## src/rtl/cpu_types_pkg.sv

```systemverilog
// Shared CPU-side types for the memory arbiter: bus word, arbiter FSM
// states and the requester identity used for grants.
package cpu_types_pkg;

  typedef logic [31:0] word_t;

  typedef enum logic [1:0] {
    IDLE,
    IACC,
    DACC
  } memarb_state_t;

  typedef enum logic {
    REQ_I,
    REQ_D
  } memarb_req_t;

endpackage

```

## src/rtl/memarb_watchdog.sv

```systemverilog
// Access watchdog: counts RAM access cycles that did not complete and
// flags when the count sits at the abort limit (TIMEOUT_CYCLES-1).
module memarb_watchdog #(
  parameter int TIMEOUT_CYCLES = 16
) (
  input  logic CLK,
  input  logic nRST,
  input  logic clear,
  input  logic enable,
  output logic done
);

  localparam logic [7:0] LIMIT = 8'(TIMEOUT_CYCLES - 1);

  logic [7:0] count;

  // Count stalled access cycles; clear takes priority over counting.
  always_ff @(posedge CLK, negedge nRST) begin
    if (!nRST)       count <= '0;
    else if (clear)  count <= '0;
    else if (enable) count <= count + 8'd1;
  end

  assign done = (count == LIMIT);

endmodule

```

## src/rtl/mem_arbiter.sv

```systemverilog
// Single-port RAM arbiter between icache and dcache with an access
// watchdog. Optional build macro MEMARB_ROUND_ROBIN_EN: ties alternate
// between requesters; without it a tie always goes to the dcache.
module mem_arbiter
  import cpu_types_pkg::*;
#(
  parameter int TIMEOUT_CYCLES = 16
) (
  input  logic  CLK,
  input  logic  nRST,
  // icache
  input  logic  iREN,
  input  word_t iaddr,
  output word_t iload,
  output logic  iwait,
  // dcache
  input  logic  dREN,
  input  logic  dWEN,
  input  word_t daddr,
  input  word_t dstore,
  output word_t dload,
  output logic  dwait,
  // RAM
  output logic  ramREN,
  output logic  ramWEN,
  output word_t ramaddr,
  output word_t ramstore,
  input  word_t ramload,
  input  logic  ramrdy,
  // status
  output logic  err_timeout
);

  memarb_state_t state;
  memarb_req_t   grant;
  memarb_req_t   tieGrant;
  memarb_req_t   pick;
  logic          dReq, anyReq, iAcc, dAcc, inAcc, reqLive, wdDone;

  assign dReq   = dREN | dWEN;
  assign anyReq = iREN | dReq;
  assign iAcc   = (state == IACC);
  assign dAcc   = (state == DACC);
  assign inAcc  = iAcc | dAcc;
  // The granted requester still wants the bus; dropping it aborts the access.
  assign reqLive = inAcc & ((grant == REQ_I) ? iREN : dReq);

`ifdef MEMARB_ROUND_ROBIN_EN
  memarb_req_t lastGrant;
  assign tieGrant = (lastGrant == REQ_I) ? REQ_D : REQ_I;
`else
  assign tieGrant = REQ_D;
`endif

  // Select the requester to grant from IDLE.
  always_comb begin
    pick = REQ_D;
    if (iREN && dReq) pick = tieGrant;
    else if (iREN)    pick = REQ_I;
  end

  // Arbiter FSM: grant from IDLE, return to IDLE on completion, abort or timeout.
  always_ff @(posedge CLK, negedge nRST) begin
    if (!nRST) begin
      state       <= IDLE;
      grant       <= REQ_I;
      err_timeout <= 1'b0;
`ifdef MEMARB_ROUND_ROBIN_EN
      lastGrant   <= REQ_I;
`endif
    end else begin
      case (state)
        IDLE: begin
          if (anyReq) begin
            state <= (pick == REQ_I) ? IACC : DACC;
            grant <= pick;
`ifdef MEMARB_ROUND_ROBIN_EN
            lastGrant <= pick;
`endif
          end
        end
        default: begin
          if (!reqLive || ramrdy) begin
            state <= IDLE;
          end else if (wdDone) begin
            // Requester keeps waiting and will be re-granted after the bubble.
            state       <= IDLE;
            err_timeout <= 1'b1;
          end
        end
      endcase
    end
  end

  // Every access is preceded by an IDLE cycle, so clearing in IDLE
  // gives a zero count on the first access cycle.
  memarb_watchdog #(
    .TIMEOUT_CYCLES(TIMEOUT_CYCLES)
  ) uWatchdog (
    .CLK   (CLK),
    .nRST  (nRST),
    .clear (state == IDLE),
    .enable(inAcc & ~ramrdy),
    .done  (wdDone)
  );

  // RAM strobes follow the live request so an abort drops them at once.
  assign ramREN   = (iAcc & iREN) | (dAcc & dREN & ~dWEN);
  assign ramWEN   = dAcc & dWEN;
  assign ramaddr  = iAcc ? iaddr : (dAcc ? daddr : '0);
  assign ramstore = dAcc ? dstore : '0;

  assign iwait = ~(iAcc & ramrdy);
  assign dwait = ~(dAcc & ramrdy);
  assign iload = iAcc ? ramload : '0;
  assign dload = dAcc ? ramload : '0;

endmodule

```

## config.mk

```make
export PLATFORM = asap7
export DESIGN_NAME = mem_arbiter
export DESIGN_NICKNAME = d
export VERILOG_FILES = /design/src/rtl/cpu_types_pkg.sv /design/src/rtl/memarb_watchdog.sv /design/src/rtl/mem_arbiter.sv
export SDC_FILE = /design/constraint.sdc
export NUM_CORES = 1
export LEC_CHECK = 0
export ABC_AREA = 1
export BUFFER_PORTS_ARGS = -buffer_cell BUFx2_ASAP7_75t_R
export CORE_MARGIN = 1
export CORE_UTILIZATION = 38
export CORNER = BC
export CTS_CLUSTER_SIZE = 20
export DETAILED_ROUTE_END_ITERATION = 10
export HOLD_SLACK_MARGIN = 3.0
export PLACE_DENSITY_LB_ADDON = 0.2
export SLEW_MARGIN = 10
export SYNTH_ARGS = -nofsm -noshare
export SYNTH_HDL_FRONTEND = slang
export SYNTH_SLANG_ARGS = --single-unit
```

## constraint.sdc

```tcl
# times in ps, capacitances in fF
create_clock -name CLK -period 345 [get_ports CLK]
set_input_delay 0 -clock CLK [delete_from_list [all_inputs] [get_ports CLK]]
set_output_delay 0 -clock CLK [all_outputs]
set_load 2 [all_outputs]
```

==> run summary, run 1 <==
• finished clean — status
• 12.63% — combined global-route utilization of all metal layers
• 26.90 um2 — netlist area before placement
• 0 — max_cap viols
• 2 — number of buffers on the longest clock path
• 0 — number of DRC violations after detailed routing
• 121 — Iter 0 DRT Violations
• 27.81 nW — leakage power of the design
• 12 — post-synthesis sequential element count
• 0 ps — accumulated negative setup slack
• output pin — kind of end point of the critical path
• 55.94% — share of final-layout standard cells stronger than drive strength 1
• 4.549 um2 — sequential cell area
• 0 — number of nets with antenna violations after routing
• 1 — total number of H-tree levels
• 77.89% — synth-to-layout area growth
• 657 — Post-layout nets
• 0 — number of buffers inserted by post-CTS setup repair
• 0 — diode count
• AND3x1 (97), AO22x1 (32), BUFx2 (25) — Post-synth top cells
• 8 — Worst Reg2Reg Path Length in Cells
• AND3x1 — count leader, synth
• 295 ps — WP data arrival
• 39.68% — Initial Util
• 127.9 ps — Least-Margin Pin Slew
• 75 ps — delay of the slowest cell on the worst path
• 60.04% — Slew headroom
• AND3x1 (32%), DFFASRHQNx1 (17%), AO22x1 (16%) — Area contributors post-synth
• 255 — Mapped Cells
• 10.41 um — Die Width
• 67 — maximum number of pins on one net before global-route repair
• 30 ps — Worst-Skew Late Latency
• 6.265 — vias per cell
• 67.80 um2 — floorplan core area
• 267 — IO Count
• 2.045 um — average wire per cell in the routed design
• 1014 um — detailed placement HPWL
• 0.6217 — routability congestion estimate
• 568 — Inst Count DP
• 50.42 ps — Final Worst Setup Slack
• INVx5 -> NAND2x2 -> INVx1 -> AO32x1 -> BUFx2 — critical-path cell list
• 10.41 um — Vert. Die Dim
• 0 — number of slew-limit violations in the final report
• 266 — Port Buf Inserts
• 9.424% — fraction of M4 tracks used by global routing
• 1771 um — global-route wire length before repair
• 2 — Initial DRT Pass Iterations
• 3395 MHz — Achievable Freq
• 85.39% — Final Cycle Share
• flop — startpoint class of the critical path
• 0 — number of setup violations in the final report
• AND3x1 — post-synthesis cell type with the largest combined area
• 1 — number of warnings printed during yosys synthesis
• 23.83% — M2 Usage GRT
• 100.0% — ys async rst share
• 0 — count of cells resized by post-cts repair
• 0.6751 mW — total chip power
• 23 — number of distinct standard cells referenced by the synthesized netlist
• 345 ps — CP required
• 3 — CTS buffer count
• 3533 uV — IR Drop Worst-Case VDD
• 64 — crit-path max FO
• DFFASRHQNx1 — critical path's slowest cell
• 3336 — vias in the first global route
• 294.6 ps — Final min period
• DFFASRHQNx1 — predominant post-synthesis flop cell
• 14110 nW/um2 — Pwr Density
• 108.4 um2 — die area
• no — RSZ-0062 raised after global routing
• 19.33 um2 — area used by multi-input combinational logic
• done — clock tree from TritonCTS
• 0 — Final Hold Fails
• 12 — sink count of the clock tree
• 22.70% — M3 Use GR
• 16.91% — sequential-to-total area share from yosys stat
• 91.33 ps — worst-case setup slack after placement
• BUFx2 — root buffer cell
• 31.54% — share of the synthesized area in the top cell type
• M2 — gr busiest metal
• in -> async — path class of the lowest-slack min-delay path
• 9 — Hold Buf Count CTS
• 582 — Final Non-Filler Cells
• 0.1055 um2 — average cell area after synthesis
• reg -> out — kind of critical path
• 1.804 ps — Post-Route Skew
• 17 ps — clk slew on worst S/H paths
• 0 — aggregate global routing overflow
• 3646 — via count of the routed design
• 1190 um — WL final
• 30 — number of placement rows
• 425 — Filler Cells Inserted
cells in the final DEF (no fill, tap or decap), drive strengths merged:
master | synthesis | routed
AND3 | 97 | 97
OAI21 | 9 | 9
AND2 | 3 | 3
DFFASRHQN | 12 | 12
OA21 | 1 | 1
AOI21 | 5 | 5
XOR2 | 1 | 1
AO22 | 32 | 32
NAND2 | 21 | 21
AO21 | 5 | 5
AND4 | 1 | 1
OR3 | 1 | 1
INV | 21 | 21
BUF | 26 | 282
NOR2 | 15 | 15
TIEHI | 1 | 12
NOR3 | 3 | 3
AO32 | 1 | 1
metal layers:
metal  wire length (um)  share of wire [%]
M4                  233                 20
M3                  480                 40
M5                  127                 11
M6                    0                  0
M2                  348                 29
M7                    0                  0
through the flow:
step | cell area, um2 | hold WS (ps) | utilization (%)
after floorplan | 27.38 | -16.90 | -
final | 47.85 | 3.382 | 70.58
after global routing | 47.85 | 4.648 | 70.58
after detailed placement | 46.73 | 4.362 | 68.92
after global placement | 46.73 | 4.351 | 68.92
after CTS | 47.78 | 3.037 | 70.47
flip-flops by register name, indices dropped and copies added (netlist names):
register / count
err_timeout: 1
state: 2
uWatchdog.count: 8
grant: 1
logic make-up (layout without fill, tap and decap cells):
family          Yosys count  after routing  synth area share, %
simple gates            141            141                47.15
compound gates           53             53                24.12
buf+inv                  47            303                11.06
flops                    12             12                16.91
other cells               1             12               0.1626
xor+xnor                  1              1               0.5962
cell type report:
type | instances | share of cell area, %
repair buffers | 278 | 42.41
clock buffers | 4 | 0.8227
well taps | 60 | 3.656
flip-flops and latches | 12 | 9.506
tie cells | 12 | 1.097
multi-input cells | 195 | 40.40
inverters | 21 | 2.102
critical path: cells and delay by family, from the launching register on:
family | cells | cell delay [ps]
simple gates | 1 | 27
buf+inv | 3 | 115
compound gates | 1 | 36
flops | 1 | 75
final timing paths:
check | startpoint | slack [ps] | to
max in group asynchronous | nRST | 330 | uWatchdog.count[4]
min in group CLK | ramrdy | 7 | uWatchdog.count[1]
worst max-delay path | state[1] | 50 | ramREN
worst min register to register | uWatchdog.count[1] | 46 | uWatchdog.count[1]
worst max register to register | state[1] | 83 | state[0]
worst min-delay path | nRST | 3 | uWatchdog.count[3]
report_power, final:
group	internal (mW)	leakage (nW)	switching (mW)	total (mW)
Combinational	0.258	26.3	0.310	0.567
Clock	0.0247	0.283	0.0184	0.0430
Sequential	0.0469	1.25	0.0177	0.0646
(Power assumes the default switching activity.)
==> inputs of run 2 (changes only) <==
--- a/config.mk
+++ b/config.mk
@@ -9,3 +9,2 @@
 export BUFFER_PORTS_ARGS = -buffer_cell BUFx2_ASAP7_75t_R
-export CORE_MARGIN = 1
 export CORE_UTILIZATION = 38
--- a/constraint.sdc
+++ b/constraint.sdc
@@ -4,2 +4,2 @@
 set_output_delay 0 -clock CLK [all_outputs]
-set_load 2 [all_outputs]
+set_load 5 [all_outputs]
==> run 2 against run 1 <==
Utilization down 0.11 points. Via count up 0.19%. Fmax increased by 4.6%. Final cell count is 0.17% lower. Combinational power rose by 28%. Setup slack better by 13 ps. Largest power group unchanged.
==> run summary, run 2 (synthesized netlist as in run 1, its figures left out) <==
• 266 — Port Buf Inserts, unchanged
• BUFx2 — root buffer cell
• 1176 um — WL final, -1.2%
• 0.4972 mW — power dissipated by switching net loads, +44%
• flop — startpoint class of the critical path
• 3653 — via count of the routed design, +0.19%
• 126.6 ps — Least-Margin Pin Slew, -1.251 ps
• 3402 — vias in the first global route, +2.0%
• 8 — max reg flops, unchanged
• 1 — total number of H-tree levels, unchanged
• 0 — diode count, unchanged
• 267 — IO Count, unchanged
• 1004 um — detailed placement HPWL, -0.92%
• 0 — number of DRC violations after detailed routing, unchanged
• 3 — Initial DRT Pass Iterations, +1
• 12 — sink count of the clock tree, unchanged
• BUFx2 (278), AND3x1 (97), AO22x1 (32) — leading cell types in the layout, fill and taps excluded
• 4361 uV — IR Drop Worst-Case VDD, +23%
• output pin — kind of end point of the critical path
• 0 — aggregate global routing overflow, unchanged
• 0 — max_cap viols, unchanged
• 103.6 ps — worst-case setup slack after placement, +12.24 ps
• 150 — Iter 0 DRT Violations, +24%
• 0 ps — accumulated negative setup slack, unchanged
• 10.41 um — Die Width, unchanged
• 27.77 nW — leakage power of the design, -0.16%
• in -> reg — path class of the lowest-slack min-delay path
• 67.80 um2 — floorplan core area, unchanged
• 12.44% — combined global-route utilization of all metal layers, -0.19 points
• 7.2% — part of the total power dissipated in sequential elements, -2.4 points
• 17360 nW/um2 — Pwr Density, +23%
• 5.1% — part of the power in the clock network, -1.3 points
• 1.854 ps — Post-Route Skew, +0.05074 ps
• 1761 um — global-route wire length before repair, -0.56%
• 3551 MHz — Achievable Freq, +4.6%
• 282 ps — WP data arrival, -13 ps
• 348 um — routed length on M2, unchanged
• 656 — Post-layout nets, -0.15%
• 0 — number of slew-limit violations in the final report, unchanged
• 81.63% — Final Cycle Share, -3.8 points
• 4.549 um2 — sequential cell area, unchanged
• 428 — Filler Cells Inserted, +0.71%
• 108.4 um2 — die area, unchanged
• BUFx2 — leading cell type in the layout, fill and taps excluded
• 77.62% — synth-to-layout area growth
• 345 ps — CP required, about the same
• uWatchdog.count — register name with the most flops
• 581 — Final Non-Filler Cells, -0.17%
• 60.43% — Slew headroom, +0.39 points
• 6.287 — vias per cell, +0.36%
• 19.33 um2 — area used by multi-input combinational logic, unchanged
• 0 — number of setup violations in the final report, unchanged
• 66 — crit-path max FO, +3.1%
• 16 ps — clk slew on worst S/H paths, about the same
• done — clock tree from TritonCTS
• 55.85% — share of final-layout standard cells stronger than drive strength 1, -0.085 points
• 30 — number of placement rows, unchanged
• 47.78 um2 — Final Instance Area, -0.15%
• 0 — Final Hold Fails, unchanged
• 0 — number of nets with antenna violations after routing, unchanged
• 3 — CTS buffer count, unchanged
• 10.41 um — Vert. Die Dim, unchanged
• finished clean — status
• 0 — count of cells resized by post-cts repair, unchanged
• reg -> out — kind of critical path
• 0.6141 — routability congestion estimate, -1.2%
• 67 — maximum number of pins on one net before global-route repair, unchanged
• 477 um — M3 wire length, -0.63%
• 46.73 um2 — placed cell area, unchanged
• 87.7% — Comb pwr share, +3.6 points
• no — RSZ-0062 raised after global routing
• 63.38 ps — Final Worst Setup Slack, +12.96 ps
• 2.024 um — average wire per cell in the routed design, -1.0%
• 59.94% — switching part of the total power, +8.7 points
• 0.3322 mW — Int Pwr, +0.85%
• 39.68% — Initial Util, unchanged
• 223 um — M4 WL, -4.3%
• 281.6 ps — Final min period, -12.96 ps
• 2 — number of buffers on the longest clock path, unchanged
• 568 — Inst Count DP, unchanged
• 30 ps — Worst-Skew Late Latency, about the same
• uWatchdog.count: 8 flops, state: 2 flops — Regs by FF count
## run 2: cell types whose count changed in the layout (fill, tap and decap cells not counted)
cell,change
BUFx2,-1
## run 2: power by group through the flow
stage | sequential [mW] | clock, mW | combinational (mW)
floorplan | 0.0567 | 0 | 0.536
detailed placement | 0.0609 | 0 | 0.726
global placement | 0.0608 | 0 | 0.723
finish | 0.0598 | 0.0420 | 0.728
CTS | 0.0599 | 0.0424 | 0.730
global route | 0.0604 | 0.0438 | 0.753
## run 2: routing by layer
metal,track usage (%),part of all wire [%]
M5,6.533,11
M7,0,0
M4,9.091,19
M6,0,0
M2,24.14,30
M3,22.02,41
## run 2: cell type report
class                      count  area share [%]
timing repair buffer         277           42.33
tap                           60           3.662
tie                           12           1.099
multi-input combinational    195           40.46
sequential                    12           9.521
clock buffer                   4          0.8239
inverter                      21           2.106
## run 2: per-stage QoR
step	power (mW)	hold WS [ps]	util [%]
final	0.8294	4.405	70.47
after global routing	0.8570	6.042	70.47
after CTS	0.8323	4.436	70.47
after detailed placement	0.7873	4.338	68.92
after global placement	0.7842	4.325	68.92
after floorplan	0.5925	-16.90	-
## run 2: critical path, cell delays in order, from the launching register on
cell	delay [ps]
DFFASRHQNx1	46
BUFx3	53
NAND2x2	32
INVx1	54
AO32x1	36
BUFx2	20
## run 2: path summary, 6_finish.rpt
check	slack (ps)	end	start	cells after the start
setup reg to reg	104	state[0]	state[0]	8
min in group asynchronous	4	uWatchdog.count[3]	nRST	4
hold / removal	4	state[1]	dREN	5
max in group asynchronous	329	uWatchdog.count[1]	nRST	4
setup / recovery	63	ramREN	state[0]	5
hold reg to reg	46	uWatchdog.count[1]	uWatchdog.count[1]	1
## run 2: what timing repair did
| action | 4_1_cts | 5_1_grt |
|---|---|---|
| setup buffers | 0 | 0 |
| hold buffers | 9 | 0 |
| hold endpoints to repair | 15 | 0 |
==> inputs of run 3 (changes only) <==
Settings changed: CORE_UTILIZATION 38 to 35.
Clock period 345 ps to 270 ps, I/O delays scaled along.
==> run 3 against run 2 <==
Hold slack lost 0.83 ps. Flip-flop and latch count did not move. Clock power is 30% higher. Utilization fell by 6.3 points. Setup slack got worse by 31 ps. Total power rose by 29%. Count of clock-buffer cells in the layout stayed put. Critical path depth down 1. Sequential share of layout area decreased by 0.089 points. Clock skew decreased by 0.081 ps. Register-to-register slack worse by 41 ps. Largest cell class unchanged.
==> run summary, run 3 (synthesized netlist as in run 1, its figures left out) <==
• 1.774 ps — Post-Route Skew, -0.08067 ps
• 3462 — vias in the first global route, +1.8%
• 241 um — M4 WL, +8.1%
• 18 ps — clk slew on worst S/H paths, about the same
• 123.3 ps — Least-Margin Pin Slew, -3.282 ps
• 10.77 um — Vert. Die Dim, +3.4%
• 115.9 um2 — die area, +6.9%
• 0 — number of buffers inserted by post-CTS setup repair, unchanged
• 0 ps — accumulated negative setup slack, unchanged
• 0 — number of slew-limit violations in the final report, unchanged
• 10.77 um — Die Width, +3.4%
• 28.10 nW — leakage power of the design, +1.2%
• 61.46% — Slew headroom, +1.0 points
• BUFx2 (279), AND3x1 (97), AO22x1 (32) — leading cell types in the layout, fill and taps excluded
• 3.573 ps — Fin Hold WS, -0.8322 ps
• 0 — number of setup violations in the final report, unchanged
• 3 — CTS buffer count, unchanged
• 6.228 — vias per cell, -0.95%
• done — clock tree from TritonCTS
• 237 ps — WP data arrival, -44 ps
• 6303 uV — IR Drop Worst-Case VDD, +45%
• 0 — Final Hold Fails, unchanged
• in -> async — path class of the lowest-slack min-delay path
• uWatchdog.count: 8 flops, state: 2 flops — Regs by FF count
• 8 — max reg flops, unchanged
• 1729 um — global-route wire length before repair, -1.8%
• uWatchdog.count — register name with the most flops
• 0 — aggregate global routing overflow, unchanged
• 1177 um — WL final, about the same
• 0 — number of nets with antenna violations after routing, unchanged
• finished clean — status
• NAND2x1 -> INVx1 -> AO32x1 -> BUFx2 — critical-path cell list
• 60 ps — delay of the slowest cell on the worst path, +7 ps
• BUFx2 — leading cell type in the layout, fill and taps excluded
• 0 — max_cap viols, unchanged
• output pin — kind of end point of the critical path
• 2 — critical path buffer and inverter count, -1
• 660 — Post-layout nets, +0.61%
• 460 — Filler Cells Inserted, +7.5%
• reg -> out — kind of critical path
• 270 ps — CP required, -75 ps
• 3668 — via count of the routed design, +0.41%
• 0.5920 — routability congestion estimate, -3.6%
• 1.998 um — average wire per cell in the routed design, -1.3%
• BUFx2 — root buffer cell
• 336 um — routed length on M2, -3.4%
• 470 um — M3 wire length, -1.5%
• 2 — number of buffers on the longest clock path, unchanged
• 11.61% — combined global-route utilization of all metal layers, -0.83 points
• DFFASRHQNx1 — critical path's slowest cell
• 0 — diode count, unchanged
• 1 — total number of H-tree levels, unchanged
• 0 — number of DRC violations after detailed routing, unchanged
• 267 — IO Count, unchanged
• 266 — Port Buf Inserts, unchanged
• 32 — number of placement rows, +6.7%
• buffers and inverters — cell type group with the largest total delay on the critical path
• 1005 um — detailed placement HPWL, about the same
• 56.19% — share of final-layout standard cells stronger than drive strength 1, +0.34 points
• 75.12 um2 — floorplan core area, +11%
• 12 — sink count of the clock tree, unchanged
• 22210 nW/um2 — Pwr Density, +28%
• 4215 MHz — Achievable Freq
• 4 — Initial DRT Pass Iterations, +1
• 35.81% — Initial Util, -3.9 points
• 30 ps — Worst-Skew Late Latency, about the same
• no — RSZ-0062 raised after global routing
• 64 — maximum number of pins on one net before global-route repair, -4.5%
• 237.3 ps — Final min period
• 119 — Iter 0 DRT Violations, -21%
• 79.30% — synth-to-layout area growth
• flop — startpoint class of the critical path
• 34 — crit-path max FO, -48%
• 87.87% — Final Cycle Share
==> run 3: cell count changes in the layout (fill, tap and decap cells not counted) <==
cell / delta
BUFx2: +1
BUFx3: +3
==> run 3: final timing paths <==
kind | from | to | slack [ps] | depth (start not counted)
setup / recovery | state[1] | ramREN | 33 | 4
hold / removal | nRST | grant | 4 | 4
setup reg to reg | state[0] | state[0] | 62 | 7
hold reg to reg | uWatchdog.count[1] | uWatchdog.count[1] | 46 | 1
max in group asynchronous | nRST | state[1] | 255 | 4
min in group CLK | ramrdy | uWatchdog.count[1] | 7 | 4
==> run 3: timing repair <==
| action | in CTS | in global routing |
|---|---|---|
| hold endpoints to repair | 15 | 0 |
| resized for setup | 0 | 0 |
| hold buffers | 10 | 0 |
==> run 3: worst reg2reg max path: stages (launching register included) <==
cell and delay [ps]:
DFFASRHQNx1 57, BUFx3 43, AND2x2 30, NAND2x1 11
OR3x1 20, BUFx2 14, OAI21x1 5, BUFx2 16
==> run 3: where the power goes <==
part / switching (mW) / internal [mW] / total (mW)
Sequential: 0.0174 / 0.0599 / 0.0773
Clock: 0.0232 / 0.0315 / 0.0547
Combinational: 0.597 / 0.342 / 0.939
==> run 3: cell type report <==
cell class                 instances  area (um2)  area share, %
inverter                          21       1.006          2.086
clock buffer                       4      0.3937         0.8162
tap                               64       1.866          3.869
timing repair buffer             281       20.56          42.62
sequential                        12       4.549          9.432
multi-input combinational        195       19.33          40.08
tie                               12      0.5249          1.088
==> run 3: per-layer routing <==
metal / GRT usage (%) / up-vias
M1: - / 1434
M2: 23.33 / 1701
M3: 21.16 / 396
M4: 7.819 / 135
M5: 5.106 / 2
M6: 0 / 0
M7: 0 / -
==> run 3: per-stage QoR <==
step	instance area (um2)	power, mW	instances	util (%)	setup slack, ps
floorplan	27.38	0.7570	266	-	96.54
global placement	47.11	1.010	575	62.71	72.02
detailed placement	47.11	1.014	575	62.71	69.49
CTS	48.23	1.073	589	64.21	33.82
global route	48.23	1.108	589	64.21	21.71
finish	48.23	1.071	589	64.21	32.74
